The PDK used here is ASAP7 with modified .lib files: the timing, capacitance and power values were changed, while the .lef, .gds and wire RC files are unchanged. All results below are for the modified .lib, and differ from what the original PDK gives.

[src/rtl/sseg_scan_ctrl.sv]
// IOBUS-mapped controller for the Basys3 4-digit seven-segment display.
// Holds a 16-bit hex value and a control byte; multiplexes one digit per refresh slot.
module sseg_scan_ctrl #(
  parameter logic [31:0] DATA_ADDR   = 32'h1100C00C,
  parameter logic [31:0] CTRL_ADDR   = 32'h1100C010,
  parameter int unsigned REFRESH_DIV = 50000
) (
  input  logic        clk,
  input  logic        RESET_N,
  input  logic [31:0] IOBUS_ADDR,
  input  logic [31:0] IOBUS_OUT,
  input  logic        IOBUS_WR,
  output logic [31:0] rd_data,
  output logic [7:0]  segs,
  output logic [3:0]  an
);

  localparam int unsigned CNT_W = $clog2(REFRESH_DIV);
  localparam logic [CNT_W-1:0] CNT_MAX = CNT_W'(REFRESH_DIV - 1);

  logic [15:0]      r_data;
  logic [7:0]       r_ctrl;
  logic [CNT_W-1:0] r_cnt;
  logic [1:0]       r_idx;

  logic             w_en;
  logic             w_wr_data;
  logic             w_wr_ctrl;
  logic [3:0]       w_nib;
  logic [6:0]       w_hex;
  logic [3:0]       w_dpm;
  logic             w_upper_zero;
  logic             w_blank;
  logic [3:0]       w_an_next;
  logic [7:0]       w_segs_next;

  assign w_en      = r_ctrl[0];
  assign w_wr_data = IOBUS_WR && (IOBUS_ADDR == DATA_ADDR);
  assign w_wr_ctrl = IOBUS_WR && (IOBUS_ADDR == CTRL_ADDR);
  assign w_dpm     = r_ctrl[7:4];

  // Nibble and leading-zero test for the digit about to be shown
  always_comb begin
    w_nib        = r_data[3:0];
    w_upper_zero = 1'b0;
    case (r_idx)
      2'd0: begin
        w_nib        = r_data[3:0];
        w_upper_zero = 1'b0;
      end
      2'd1: begin
        w_nib        = r_data[7:4];
        w_upper_zero = (r_data[15:4] == 12'h000);
      end
      2'd2: begin
        w_nib        = r_data[11:8];
        w_upper_zero = (r_data[15:8] == 8'h00);
      end
      default: begin
        w_nib        = r_data[15:12];
        w_upper_zero = (r_data[15:12] == 4'h0);
      end
    endcase
  end

  // Active-low segment decode, bit 0 = A .. bit 6 = G
  always_comb begin
    w_hex = 7'h7F;
    case (w_nib)
      4'h0: w_hex = 7'h40;
      4'h1: w_hex = 7'h79;
      4'h2: w_hex = 7'h24;
      4'h3: w_hex = 7'h30;
      4'h4: w_hex = 7'h19;
      4'h5: w_hex = 7'h12;
      4'h6: w_hex = 7'h02;
      4'h7: w_hex = 7'h78;
      4'h8: w_hex = 7'h00;
      4'h9: w_hex = 7'h10;
      4'hA: w_hex = 7'h08;
      4'hB: w_hex = 7'h03;
      4'hC: w_hex = 7'h46;
      4'hD: w_hex = 7'h21;
      4'hE: w_hex = 7'h06;
      default: w_hex = 7'h0E;
    endcase
  end

  assign w_blank = r_ctrl[1] && w_upper_zero;

  always_comb begin
    w_an_next   = ~(4'b0001 << r_idx);
    w_segs_next = {~w_dpm[r_idx], w_hex};
    if (w_blank) begin
      w_an_next   = 4'hF;
      w_segs_next = 8'hFF;
    end
  end

  always_comb begin
    rd_data = 32'h0;
    if (IOBUS_ADDR == DATA_ADDR) begin
      rd_data = {16'h0, r_data};
    end else if (IOBUS_ADDR == CTRL_ADDR) begin
      rd_data = {24'h0, r_ctrl};
    end
  end

  // Register writes run independently of the scan; scan sees pre-write values
  always_ff @(posedge clk or negedge RESET_N) begin
    if (!RESET_N) begin
      r_data <= 16'h0000;
      r_ctrl <= 8'h01;
    end else begin
      if (w_wr_data) begin
        r_data <= IOBUS_OUT[15:0];
      end
      if (w_wr_ctrl) begin
        r_ctrl <= {IOBUS_OUT[7:4], 2'b00, IOBUS_OUT[1:0]};
      end
    end
  end

  always_ff @(posedge clk or negedge RESET_N) begin
    if (!RESET_N) begin
      r_cnt <= '0;
      r_idx <= 2'd0;
      an    <= 4'hF;
      segs  <= 8'hFF;
    end else if (!w_en) begin
      r_cnt <= '0;
      r_idx <= 2'd0;
      an    <= 4'hF;
      segs  <= 8'hFF;
    end else if (r_cnt == CNT_MAX) begin
      r_cnt <= '0;
      r_idx <= r_idx + 2'd1;
      an    <= w_an_next;
      segs  <= w_segs_next;
    end else begin
      r_cnt <= r_cnt + CNT_W'(1);
    end
  end

endmodule

[config.mk]
export PLATFORM = asap7
export DESIGN_NAME = sseg_scan_ctrl
export DESIGN_NICKNAME = d
export VERILOG_FILES = /design/src/rtl/sseg_scan_ctrl.sv
export SDC_FILE = /design/constraint.sdc
export NUM_CORES = 1
export LEC_CHECK = 0
export BC_NLDM_LIB_FILES = /design/modified/asap7sc7p5t_AO_RVT_FF_nldm_211120.lib /design/modified/asap7sc7p5t_INVBUF_RVT_FF_nldm_220122.lib /design/modified/asap7sc7p5t_OA_RVT_FF_nldm_211120.lib /design/modified/asap7sc7p5t_SIMPLE_RVT_FF_nldm_211120.lib /design/modified/asap7sc7p5t_SEQ_RVT_FF_nldm_220123.lib
export BUFFER_PORTS_ARGS = -buffer_cell BUFx2_ASAP7_75t_R
export CAP_MARGIN = 20
export CELL_PAD_IN_SITES_DETAIL_PLACEMENT = 1
export CELL_PAD_IN_SITES_GLOBAL_PLACEMENT = 2
export CORE_ASPECT_RATIO = 0.6
export CORE_MARGIN = 2
export CORE_UTILIZATION = 36
export CORNER = BC
export CTS_CLUSTER_SIZE = 8
export DETAILED_ROUTE_END_ITERATION = 10
export PLACE_DENSITY_LB_ADDON = 0.1
export SLEW_MARGIN = 40
export SYNTH_ARGS = -nofsm -noshare
export SYNTH_HDL_FRONTEND = slang
export SYNTH_SLANG_ARGS = --single-unit
[constraint.sdc]
# times in ps, capacitances in fF
create_clock -name clk -period 500 [get_ports clk]
set_input_delay 75 -clock clk [delete_from_list [all_inputs] [get_ports clk]]
set_output_delay 75 -clock clk [all_outputs]
set_load 1 [all_outputs]
[asap7_excerpts/config.mk]
# Some lines of asap7/config.mk
# The design's config.mk overrides what is set with ?=.
export DONT_USE_CELLS          = *x1p*_ASAP7* *xp*_ASAP7*
export DONT_USE_CELLS          += SDF* ICG*
export IO_PLACER_H             ?= M4
export IO_PLACER_V             ?= M5
export PLACE_DENSITY ?= 0.60
export MIN_ROUTING_LAYER       ?= M2
export MIN_CLK_ROUTING_LAYER   ?= M4
export MAX_ROUTING_LAYER       ?= M7
[asap7_excerpts/tech.lef]
# Some lines of asap7/lef/asap7_tech_1x_201209.lef
LAYER M1
  TYPE ROUTING ;
  DIRECTION VERTICAL ;
  PITCH 0.036 ;
  WIDTH 0.018 ;
END M1
LAYER M2
  TYPE ROUTING ;
  DIRECTION HORIZONTAL ;
  WIDTH 0.018 ;
  PITCH 0.045 0.036 ;
END M2
LAYER M3
  TYPE ROUTING ;
  DIRECTION VERTICAL ;
  PITCH 0.036 ;
  WIDTH 0.018 ;
END M3
LAYER M4
  TYPE ROUTING ;
  DIRECTION HORIZONTAL ;
  PITCH 0.048 ;
  WIDTH 0.024 ;
END M4
LAYER M5
  TYPE ROUTING ;
  DIRECTION VERTICAL ;
  PITCH 0.048 ;
  WIDTH 0.024 ;
END M5
LAYER M6
  TYPE ROUTING ;
  DIRECTION HORIZONTAL ;
  PITCH 0.064 ;
  WIDTH 0.032 ;
END M6
LAYER M7
  TYPE ROUTING ;
  DIRECTION VERTICAL ;
  PITCH 0.064 ;
  WIDTH 0.032 ;
  TYPE ROUTING ;
  DIRECTION VERTICAL ;
END M7
# Some lines of asap7/lef/asap7sc7p5t_28_R_1x_220121a.lef
SITE asap7sc7p5t
  CLASS CORE ;
  SIZE 0.054 BY 0.270 ;
END asap7sc7p5t
[asap7_excerpts/setRC.tcl]
# Some lines of asap7/setRC.tcl
# Resistance in kohm and capacitance in fF, per um of wire. Final timing uses extracted values instead.
set_layer_rc -layer M2 -resistance 4.62311E-02 -capacitance 1.84542E-01
set_layer_rc -layer M3 -resistance 3.63251E-02 -capacitance 1.53955E-01
set_layer_rc -layer M4 -resistance 2.03083E-02 -capacitance 1.89434E-01
set_layer_rc -layer M5 -resistance 1.93005E-02 -capacitance 1.71593E-01
set_layer_rc -layer M6 -resistance 1.18619E-02 -capacitance 1.76146E-01
set_layer_rc -layer M7 -resistance 1.25311E-02 -capacitance 1.47030E-01
set_wire_rc -signal -resistance 3.23151E-02 -capacitance 1.73323E-01
set_wire_rc -clock -resistance 5.13971E-02 -capacitance 1.44549E-01
[asap7_excerpts/modified/cells.lib]
/* modified .lib: these are not the original PDK's values */
/* Excerpt of the modified library that the flow read. It holds, for a selection of cell families,
   the type with the most instances after synthesis. Some cells of the worst setup path after layout
   are included. Delay tables are given for some arcs of that path, cut to the rows and columns near
   its slews and loads. The other tables are samples, cut to their first index points. Units and
   nominal conditions, the same in each file, are given once. Other cells, attributes and tables are
   omitted. */
/* /design/modified/asap7sc7p5t_AO_RVT_FF_nldm_211120.lib (modified) */
library (asap7sc7p5t_AO_RVT_FF_nldm_211120) {
  delay_model : table_lookup;
  capacitive_load_unit (1,ff);
  leakage_power_unit : "1pW";
  time_unit : "1ps";
  voltage_unit : "1V";
  nom_voltage : 0.77;
  lu_table_template (delay_template_7x7_x1) {
    variable_1 : input_net_transition;
    variable_2 : total_output_net_capacitance;
  }
  cell (AOI21x1_ASAP7_75t_R) {
    area : 0.11664;
    leakage_power () {
      value : 55.7469;
    }
    pin (Y) {
      direction : output;
      function : "(!A1 * !B) + (!A2 * !B)";
      timing () {
        related_pin : "A1";
        timing_sense : negative_unate;
        timing_type : combinational;
        cell_rise (delay_template_7x7_x1) {
          index_1 ("5, 10");
          index_2 ("0.36, 0.72");
          values ( \
            "6.80368, 7.98498", \
            "7.87552, 9.18876" \
          );
        }
      }
    }
    pin (A1) {
      direction : input;
      capacitance : 1.37617;
      rise_capacitance : 1.35784;
      fall_capacitance : 1.37617;
    }
    pin (A2) {
      direction : input;
      capacitance : 1.20964;
      rise_capacitance : 1.20861;
      fall_capacitance : 1.20964;
    }
    pin (B) {
      direction : input;
      capacitance : 1.3782;
      rise_capacitance : 1.3782;
      fall_capacitance : 1.37543;
    }
  }
}
/* /design/modified/asap7sc7p5t_INVBUF_RVT_FF_nldm_220122.lib (modified) */
library (asap7sc7p5t_INVBUF_RVT_FF_nldm_211120) {
  lu_table_template (delay_template_7x7_x1) {
    variable_1 : input_net_transition;
    variable_2 : total_output_net_capacitance;
  }
  cell (BUFx2_ASAP7_75t_R) {
    area : 0.0729;
    leakage_power () {
      value : 51.3174;
    }
    pin (Y) {
      direction : output;
      function : "A";
      timing () {
        related_pin : "A";
        timing_sense : positive_unate;
        timing_type : combinational;
        cell_rise (delay_template_7x7_x1) {
          index_1 ("5, 10, 20, 40");
          index_2 ("1.44, 2.88");
          values ( \
            "15.7846, 18.6293", \
            "17.6812, 20.5187", \
            "21.0425, 23.8622", \
            "25.6058, 28.5163" \
          );
        }
        cell_fall (delay_template_7x7_x1) {
          index_1 ("5, 10");
          index_2 ("1.44, 2.88");
          values ( \
            "16.476, 19.1948", \
            "18.4906, 21.2115" \
          );
        }
      }
    }
    pin (A) {
      direction : input;
      capacitance : 0.588583;
      rise_capacitance : 0.588583;
      fall_capacitance : 0.58824;
    }
  }
  cell (INVx1_ASAP7_75t_R) {
    area : 0.04374;
    leakage_power () {
      value : 22.179;
    }
    pin (Y) {
      direction : output;
      function : "!A";
      timing () {
        related_pin : "A";
        timing_sense : negative_unate;
        timing_type : combinational;
        cell_rise (delay_template_7x7_x1) {
          index_1 ("5, 10");
          index_2 ("0.72, 1.44, 2.88");
          values ( \
            "6.22915, 8.5977, 13.2357", \
            "8.00181, 10.6146, 15.2317" \
          );
        }
      }
    }
    pin (A) {
      direction : input;
      capacitance : 0.806785;
      rise_capacitance : 0.80674;
      fall_capacitance : 0.806785;
    }
  }
}
/* /design/modified/asap7sc7p5t_OA_RVT_FF_nldm_211120.lib (modified) */
library (asap7sc7p5t_OA_RVT_FF_nldm_211120) {
  lu_table_template (delay_template_7x7_x1) {
    variable_1 : input_net_transition;
    variable_2 : total_output_net_capacitance;
  }
  power_lut_template (power_template_7x7_x1) {
    variable_1 : input_transition_time;
    variable_2 : total_output_net_capacitance;
  }
  cell (OA21x2_ASAP7_75t_R) {
    area : 0.10206;
    leakage_power () {
      value : 106.554;
    }
    pin (Y) {
      direction : output;
      function : "(A1 * B) + (A2 * B)";
      timing () {
        related_pin : "A1";
        timing_sense : positive_unate;
        timing_type : combinational;
        cell_rise (delay_template_7x7_x1) {
          index_1 ("5, 10");
          index_2 ("1.44, 2.88");
          values ( \
            "14.3599, 16.6833", \
            "15.7017, 18.0256" \
          );
        }
      }
      internal_power () {
        related_pin : "B";
        when : "(!A1 * A2)";
        rise_power (power_template_7x7_x1) {
          index_1 ("5, 10, 20");
          index_2 ("1.44, 2.88, 5.76");
          values ( \
            "0.229944, 0.240585, 0.252443", \
            "0.223696, 0.233631, 0.246119", \
            "0.218659, 0.225768, 0.230148" \
          );
        }
      }
    }
    pin (A1) {
      direction : input;
      capacitance : 0.729661;
      rise_capacitance : 0.719942;
      fall_capacitance : 0.729661;
    }
    pin (A2) {
      direction : input;
      capacitance : 0.765218;
      rise_capacitance : 0.765218;
      fall_capacitance : 0.765137;
    }
    pin (B) {
      direction : input;
      capacitance : 0.750859;
      rise_capacitance : 0.750859;
      fall_capacitance : 0.742517;
    }
  }
}
/* /design/modified/asap7sc7p5t_SIMPLE_RVT_FF_nldm_211120.lib (modified) */
library (asap7sc7p5t_SIMPLE_RVT_FF_nldm_250407) {
  lu_table_template (delay_template_7x7) {
    variable_1 : input_net_transition;
    variable_2 : total_output_net_capacitance;
  }
  power_lut_template (power_template_7x7) {
    variable_1 : input_transition_time;
    variable_2 : total_output_net_capacitance;
  }
  cell (AND3x1_ASAP7_75t_R) {
    area : 0.08748;
    cell_leakage_power : 63.8375;
    leakage_power () {
      value : 63.8375;
    }
    pin (Y) {
      direction : output;
      function : "(A * B * C)";
      timing () {
        related_pin : "A";
        timing_sense : positive_unate;
        timing_type : combinational;
        cell_rise (delay_template_7x7) {
          index_1 ("5, 10, 20");
          index_2 ("0.72, 1.44");
          values ( \
            "17.9585, 20.8772", \
            "19.3902, 22.2927", \
            "22.2282, 25.1459" \
          );
        }
      }
    }
    pin (A) {
      direction : input;
      capacitance : 0.574923;
      rise_capacitance : 0.574131;
      fall_capacitance : 0.574923;
    }
    pin (B) {
      direction : input;
      capacitance : 0.538953;
      rise_capacitance : 0.538953;
      fall_capacitance : 0.529123;
    }
    pin (C) {
      direction : input;
      capacitance : 0.567967;
      rise_capacitance : 0.567967;
      fall_capacitance : 0.557461;
    }
  }
  cell (MAJx2_ASAP7_75t_R) {
    area : 0.13122;
    cell_leakage_power : 116.497;
    leakage_power () {
      value : 116.497;
    }
    pin (Y) {
      direction : output;
      function : "(A * B) + (A * C) + (B * C)";
      timing () {
        related_pin : "A";
        timing_sense : positive_unate;
        timing_type : combinational;
        cell_rise (delay_template_7x7) {
          index_1 ("5, 10");
          index_2 ("1.44, 2.88, 5.76");
          values ( \
            "25.7885, 29.7784, 36.6038", \
            "28.0298, 32.0135, 38.8223" \
          );
        }
      }
    }
    pin (A) {
      direction : input;
      capacitance : 0.752501;
      rise_capacitance : 0.752501;
      fall_capacitance : 0.752153;
    }
    pin (B) {
      direction : input;
      capacitance : 1.4258;
      rise_capacitance : 1.4132;
      fall_capacitance : 1.4258;
    }
    pin (C) {
      direction : input;
      capacitance : 1.22785;
      rise_capacitance : 1.22494;
      fall_capacitance : 1.22785;
    }
  }
  cell (NAND2x1_ASAP7_75t_R) {
    area : 0.08748;
    cell_leakage_power : 61.3392;
    leakage_power () {
      value : 61.3392;
    }
    pin (Y) {
      direction : output;
      function : "(!A) + (!B)";
      timing () {
        related_pin : "A";
        timing_sense : negative_unate;
        timing_type : combinational;
        cell_rise (delay_template_7x7) {
          index_1 ("5, 10, 20");
          index_2 ("0.72, 1.44, 2.88");
          values ( \
            "8.06514, 10.1475, 14.1953", \
            "9.76974, 11.8645, 15.9399", \
            "12.7861, 15.2785, 19.5146" \
          );
        }
      }
      internal_power () {
        related_pin : "B";
        rise_power (power_template_7x7) {
          index_1 ("5, 10, 20");
          index_2 ("0.72, 1.44");
          values ( \
            "0.292661, 0.319973", \
            "0.266924, 0.29062", \
            "0.257825, 0.272001" \
          );
        }
      }
    }
    pin (A) {
      direction : input;
      capacitance : 1.35951;
      rise_capacitance : 1.35951;
      fall_capacitance : 1.31709;
    }
    pin (B) {
      direction : input;
      capacitance : 1.36149;
      rise_capacitance : 1.35946;
      fall_capacitance : 1.36149;
    }
  }
  cell (NOR2x1_ASAP7_75t_R) {
    area : 0.08748;
    cell_leakage_power : 26.1476;
    leakage_power () {
      value : 26.1476;
    }
    pin (Y) {
      direction : output;
      function : "(!A * !B)";
      timing () {
        related_pin : "B";
        timing_sense : negative_unate;
        timing_type : combinational;
        cell_rise (delay_template_7x7) {
          index_1 ("20, 40, 80");
          index_2 ("0.72, 1.44, 2.88");
          values ( \
            "12.4015, 16.1874, 22.261", \
            "15.6229, 20.5439, 28.4745", \
            "19.845, 26.2878, 36.7574" \
          );
        }
      }
    }
    pin (A) {
      direction : input;
      capacitance : 1.32912;
      rise_capacitance : 1.28436;
      fall_capacitance : 1.32912;
    }
    pin (B) {
      direction : input;
      capacitance : 1.34711;
      rise_capacitance : 1.34711;
      fall_capacitance : 1.34472;
    }
  }
  cell (OR2x2_ASAP7_75t_R) {
    area : 0.08748;
    pin (Y) {
      direction : output;
      function : "(A) + (B)";
      timing () {
        related_pin : "B";
        timing_sense : positive_unate;
        timing_type : combinational;
        cell_fall (delay_template_7x7) {
          index_1 ("40, 80");
          index_2 ("5.76, 11.52, 23.04, 46.08");
          values ( \
            "26.9363, 33.0975, 44.5728, 67.1261", \
            "32.4761, 38.6777, 50.2933, 72.8766" \
          );
        }
      }
    }
    pin (A) {
      direction : input;
      capacitance : 0.499484;
      rise_capacitance : 0.488515;
      fall_capacitance : 0.499484;
    }
    pin (B) {
      direction : input;
      capacitance : 0.497677;
      rise_capacitance : 0.497677;
      fall_capacitance : 0.49718;
    }
  }
  cell (OR3x1_ASAP7_75t_R) {
    area : 0.08748;
    cell_leakage_power : 88.0961;
    leakage_power () {
      value : 88.0961;
    }
    pin (Y) {
      direction : output;
      function : "(A) + (B) + (C)";
    }
    pin (A) {
      direction : input;
      capacitance : 0.568715;
      rise_capacitance : 0.568715;
      fall_capacitance : 0.567646;
    }
    pin (B) {
      direction : input;
      capacitance : 0.533473;
      rise_capacitance : 0.52327;
      fall_capacitance : 0.533473;
    }
    pin (C) {
      direction : input;
      capacitance : 0.562253;
      rise_capacitance : 0.550852;
      fall_capacitance : 0.562253;
    }
  }
  cell (OR4x1_ASAP7_75t_R) {
    area : 0.10206;
    pin (Y) {
      direction : output;
      function : "(A) + (B) + (C) + (D)";
      timing () {
        related_pin : "D";
        timing_sense : positive_unate;
        timing_type : combinational;
        cell_fall (delay_template_7x7) {
          index_1 ("5, 10");
          index_2 ("0.72, 1.44");
          values ( \
            "21.401, 23.8183", \
            "22.0688, 24.4843" \
          );
        }
      }
    }
    pin (A) {
      direction : input;
      capacitance : 0.571529;
      rise_capacitance : 0.571529;
      fall_capacitance : 0.570181;
    }
    pin (B) {
      direction : input;
      capacitance : 0.533871;
      rise_capacitance : 0.523865;
      fall_capacitance : 0.533871;
    }
    pin (C) {
      direction : input;
      capacitance : 0.532731;
      rise_capacitance : 0.521709;
      fall_capacitance : 0.532731;
    }
    pin (D) {
      direction : input;
      capacitance : 0.548485;
      rise_capacitance : 0.536503;
      fall_capacitance : 0.548485;
    }
  }
  cell (OR5x1_ASAP7_75t_R) {
    area : 0.11664;
    pin (Y) {
      direction : output;
      function : "(A) + (B) + (C) + (D) + (E)";
      timing () {
        related_pin : "E";
        timing_sense : positive_unate;
        timing_type : combinational;
        cell_fall (delay_template_7x7) {
          index_1 ("5, 10, 20");
          index_2 ("0.72, 1.44, 2.88");
          values ( \
            "26.467, 29.1341, 33.4614", \
            "27.1689, 29.8293, 34.1658", \
            "28.3906, 31.0531, 35.3836" \
          );
        }
      }
    }
    pin (A) {
      direction : input;
      capacitance : 0.493586;
      rise_capacitance : 0.493586;
      fall_capacitance : 0.491929;
    }
    pin (B) {
      direction : input;
      capacitance : 0.454556;
      rise_capacitance : 0.444643;
      fall_capacitance : 0.454556;
    }
    pin (C) {
      direction : input;
      capacitance : 0.452812;
      rise_capacitance : 0.442418;
      fall_capacitance : 0.452812;
    }
    pin (D) {
      direction : input;
      capacitance : 0.453166;
      rise_capacitance : 0.441964;
      fall_capacitance : 0.453166;
    }
    pin (E) {
      direction : input;
      capacitance : 0.488635;
      rise_capacitance : 0.47672;
      fall_capacitance : 0.488635;
    }
  }
  cell (TIEHIx1_ASAP7_75t_R) {
    area : 0.04374;
    cell_leakage_power : 0.596744;
    leakage_power () {
      value : 0.596744;
    }
    pin (H) {
      direction : output;
      function : "1";
    }
  }
  cell (XNOR2x2_ASAP7_75t_R) {
    area : 0.16038;
    cell_leakage_power : 106.512;
    leakage_power () {
      value : 106.512;
    }
    pin (Y) {
      direction : output;
      function : "(A * B) + (!A * !B)";
      timing () {
        related_pin : "A";
        timing_sense : non_unate;
        timing_type : combinational;
        cell_rise (delay_template_7x7) {
          index_1 ("5, 10, 20");
          index_2 ("1.44, 2.88, 5.76");
          values ( \
            "30.2735, 33.5839, 39.5273", \
            "31.9604, 35.2787, 41.2161", \
            "34.9128, 38.2269, 44.1796" \
          );
        }
      }
    }
    pin (A) {
      direction : input;
      capacitance : 1.29869;
      rise_capacitance : 1.291;
      fall_capacitance : 1.29869;
    }
    pin (B) {
      direction : input;
      capacitance : 1.21721;
      rise_capacitance : 1.21721;
      fall_capacitance : 1.10186;
    }
  }
}
/* /design/modified/asap7sc7p5t_SEQ_RVT_FF_nldm_220123.lib (modified) */
library (asap7sc7p5t_SEQ_RVT_FF_nldm_220123) {
  lu_table_template (delay_template_7x7) {
    variable_1 : input_net_transition;
    variable_2 : total_output_net_capacitance;
  }
  power_lut_template (passive_power_template_7x1) {
    variable_1 : input_transition_time;
  }
  cell (DFFASRHQNx1_ASAP7_75t_R) {
    area : 0.37908;
    leakage_power () {
      value : 118.216;
    }
    pin (QN) {
      direction : output;
      function : "IQN";
      timing () {
        related_pin : "CLK";
        timing_sense : non_unate;
        timing_type : rising_edge;
        cell_rise (delay_template_7x7) {
          index_1 ("5, 10");
          index_2 ("0.72, 1.44, 2.88");
          values ( \
            "48.7659, 53.4281, 61.1231", \
            "50.7659, 55.4413, 63.1401" \
          );
        }
      }
    }
    pin (CLK) {
      direction : input;
      capacitance : 0.573593;
      rise_capacitance : 0.573593;
      fall_capacitance : 0.573372;
      internal_power () {
        when : "(!D * !RESETN * !SETN * !QN)";
        rise_power (passive_power_template_7x1) {
          index_1 ("5, 10");
          values ( \
            "0.30105, 0.296694" \
          );
        }
      }
    }
    pin (D) {
      direction : input;
      capacitance : 0.710709;
      rise_capacitance : 0.710709;
      fall_capacitance : 0.707383;
    }
    pin (RESETN) {
      direction : input;
      capacitance : 0.915316;
      rise_capacitance : 0.915316;
      fall_capacitance : 0.912345;
    }
    pin (SETN) {
      direction : input;
      capacitance : 1.32748;
      rise_capacitance : 1.32481;
      fall_capacitance : 1.32748;
    }
    ff (IQN,IQNN) {
      clear : "!SETN";
      clocked_on : "CLK";
      next_state : "!D";
      preset : "!RESETN";
    }
  }
}
Results with the modified .lib:
# Use of the excerpt's cells after synthesis
# synth_cells_by_type
lib_cell	count	total_area_um2
DFFASRHQNx1	52	19.712
NAND2x1	45	3.937
INVx1	30	1.312
OA21x2	28	2.858
BUFx2	20	1.458
NOR2x1	19	1.662
OR3x1	16	1.400
AND3x1	14	1.225
OR4x1	12	1.225
OR2x2	9	0.787
AOI21x1	8	0.933
OR5x1	7	0.816
XNOR2x2	6	0.962
MAJx2	1	0.131
TIEHIx1	1	0.044
other types (16)	71	8.209
all cells	339	46.671

# Slew, load and delay along the final worst setup path
# Extracted parasitics: loads include the wires, and delays are computed at the effective capacitance, not at the whole load.
# layout_path_start
path_kind	input to output
port_arrival_ps	75.0
# layout_path_arcs
lib_cell	arc	edges	wire_delay_in_ps	input_slew_ps	load_fF	cell_delay_ps	out_arrival_ps
BUFx2	A -> Y	fall -> fall	0.1	0.3	0.60	13.0	88.1
OR4x1	D -> Y	fall -> fall	0.0	6.0	0.61	21.2	109.3
OR5x1	E -> Y	fall -> fall	0.1	7.7	0.82	27.2	136.5
OR4x1	C -> Y	fall -> fall	0.1	9.9	11.24	45.0	181.6
OR2x2	B -> Y	fall -> fall	2.2	54.7	15.07	36.8	220.6
NOR2x1	B -> Y	fall -> rise	4.3	40.6	0.69	15.5	240.4
BUFx2	A -> Y	rise -> rise	0.1	19.6	1.28	20.6	261.0
# layout_capture
arrival_time_ps	261.2
required_ps	425.0
path_slack_ps	163.8

Results with the modified .lib:
==> summary.md <==
| Metric | Value |
|---|---|
| Wire length on M3 | `432 um` |
| Overflow after GRT | `0` |
| Crit Path Category | `in -> out` |
| Clk buf depth | `2` |
| Warnings from Yosys | `1` |
| Vias/cell | `6.530` |
| Vias in the first global route | `3249` |
| Largest cells by area after synthesis | `DFFASRHQNx1, NAND2x1, OA21x2` |
| CTS Hold Bufs | `0` |
| Peak supply drop | `1333 uV` |
| Synth unique cells | `31` |
| Largest net degree at the start of global routing | `43` |
| # diodes | `0` |
| Final Max Tran Viols | `0` |
| Mapped Cells | `339` |
| IO Pins | `111` |
| Count leader, synth | `DFFASRHQNx1` |
| # resized after CTS | `0` |
| Worst rel slew slack | `50.99%` |
| CTS Buf Count | `5` |
| Placement Cell Area | `54.34 sq um` |
| Layout Skew | `5.437 ps` |
| GRT Total Usage | `5.677%` |
| WL M4 | `166 um` |
| Yosys top cell by area | `DFFASRHQNx1` |
| Final Instance Count excl. Fillers | `525` |
| Detailed Route Iter0 Violations | `65` |
| H-tree levels | `2` |
| CTS tree | `built` |
| Worst setup EP type | `output port` |
| DIE AREA | `239.7 sq um` |
| WL per Instance | `2.135 um` |
| Worst-Margin Slew | `156.8 ps` |
| Maxcap violations | `0` |
| Post-CTS Setup Bufs | `0` |
| Crit-path cells | `BUFx2, OR4x1, OR5x1, OR4x1, OR2x2, NOR2x1, BUFx2` |
| Final setup margin | `163.8 ps` |
| Area Overhead vs Synth | `17.84%` |
| CORE AREA | `126.4 sq um` |
| Final net count | `528` |
| Total wire length | `1121 um` |
| CP required | `425 ps` |
| Worst-skew pair later-pin latency | `57 ps` |
| M2 WL | `493 um` |
| Setup TNS | `0 ps` |
| Dpl cells | `518` |
| Drt drc | `0` |
| Initial Util | `36.91%` |
| Post-synth top flop | `DFFASRHQNx1` |
| Rows | `32` |
| Crit start category | `input port` |
| IO buf count | `78` |
| Dpl ws | `165.1 ps` |
| Synth top cells by count | `DFFASRHQNx1, NAND2x1, INVx1, OA21x2, BUFx2` |
| Die extent in y | `12.82 um` |
| Worst hold path class | `in -> reg` |
| ANT nets after route | `0` |
| Worst-path clk slew | `31 ps` |
| Routability cong. | `0.5491` |
| Post-synthesis register bit count | `52` |
| Final Hold Vio Count | `0` |
| Detailed Routing Iterations Pass 1 | `2` |
| Critical-path top delay cell | `OR4x1` |
| Final worst path period share | `67.23%` |
| Synth top area share | `42.24%` |
| Post-Syn Area per Cell | `0.1377 sq um` |
| Fill cells | `861` |
| CTS root buf | `BUFx4` |
| Die X | `18.70 um` |
| Outcome | `complete, no violations` |
| Crit-path max FO | `10` |
| Sequential fraction of the synthesis area | `42.24%` |
| Final Util | `43.50%` |
| RSZ-0062 raised after global routing | `false` |
| Fmax | `2975 MHz` |
| FFs w/ async S/R, synth | `100.0%` |
| Via count | `3428` |
| Cell Area, Synth | `46.67 sq um` |
| Pwr dens | `3716 nW/um^2` |
| Slowest stage delay, CP | `45 ps` |
| Crit path arrival time | `261 ps` |
| Share of cells above drive strength 1 | `35.36%` |
| Setup-failing EPs final | `0` |
| Lkg Pwr | `24.10 nW` |
| DPL Wire Length | `915.5 um` |
| Clk sink count | `52` |
| First-pass GRT wire length | `1753 um` |
| Post-Layout Inst Area | `55.00 sq um` |
| Minimum clock period | `336.2 ps` |
==> registers in the layout (all words and copies together) (netlist names) <==
signal	flops
r_ctrl	6
segs	8
r_cnt	16
r_idx	2
an	4
r_data	16
==> metal layers <==
layer | up-vias | GRT usage (%) | share of wire, %
M1 | 1308 | - | -
M2 | 1907 | 13.59 | 44
M3 | 171 | 8.828 | 39
M4 | 42 | 4.592 | 15
M5 | 0 | 1.239 | 2.6
M6 | 0 | 0 | 0
M7 | - | 0 | 0
==> cells by family after synthesis <==
family	count (synthesis)	share of synthesized area, %
other cells	2	0.1874
flops	52	42.24
buf+inv	63	9.497
compound gates	72	17.43
fa+ha+maj	1	0.2812
simple gates	141	27.62
xor+xnor	8	2.749
==> worst max-delay path: cells and delay by family <==
family / cells / cell delay [ps]
buffers and inverters: 2 / 34
and+or+nand+nor: 5 / 146
==> area by class of cell <==
type,count,area [sq um],share of cell area (%)
clock inverter,2,0.1458,0.2651
inverter,31,1.371,2.492
multi-input combinational,222,22.45,40.83
tap,64,1.866,3.393
clock buffer,5,0.5103,0.9279
sequential,52,19.71,35.84
tie,68,2.974,5.408
timing repair buffer,81,5.963,10.84
==> cells in the final DEF, fill, tap and decap left out <==
master	instances
NOR2x1	19
INVx3	2
AND3x1	14
OA22x2	7
BUFx2	77
TIEHIx1	52
INVx2	1
OR3x2	1
AND2x2	12
AO21x1	7
DFFASRHQNx1	52
NAND2x1	45
NAND3x1	1
OA21x2	28
BUFx4	5
XOR2x2	2
AND5x1	1
OR5x1	7
INVx1	30
MAJx2	1
OA211x2	8
XNOR2x2	6
OR3x1	15
OR4x1	12
AOI21x1	8
BUFx3	4
OAI21x1	9
AOI22x1	5
OR2x2	9
TIELOx1	16
AND4x1	5
==> through the flow <==
step           hold WS, ps  total power [mW]
6_report             24.94            0.2044
2_1_floorplan        40.95            0.1109
4_1_cts              24.93            0.2055
3_3_place_gp         51.45            0.1223
5_1_grt              22.83            0.2116
3_5_place_dp         51.95            0.1224
==> worst paths after layout <==
path	from	end	slack, ps	cells after the start
max	IOBUS_ADDR[20]	rd_data[3]	164	7
min	IOBUS_OUT[8]	r_data[8]	25	2
max reg2reg	r_idx[1]	segs[5]	215	7
min reg2reg	segs[3]	segs[3]	51	1
max in group asynchronous	RESET_N	r_cnt[3]	385	2
min in group asynchronous	RESET_N	r_cnt[14]	26	1
==> power breakdown <==
group | switching (mW) | internal, mW | total, mW
Combinational | 0.0132 | 0.00913 | 0.0224
Sequential | 0.000000797 | 0.0970 | 0.0970
Clock | 0.0562 | 0.0287 | 0.0850
(Power assumes the default switching activity.)
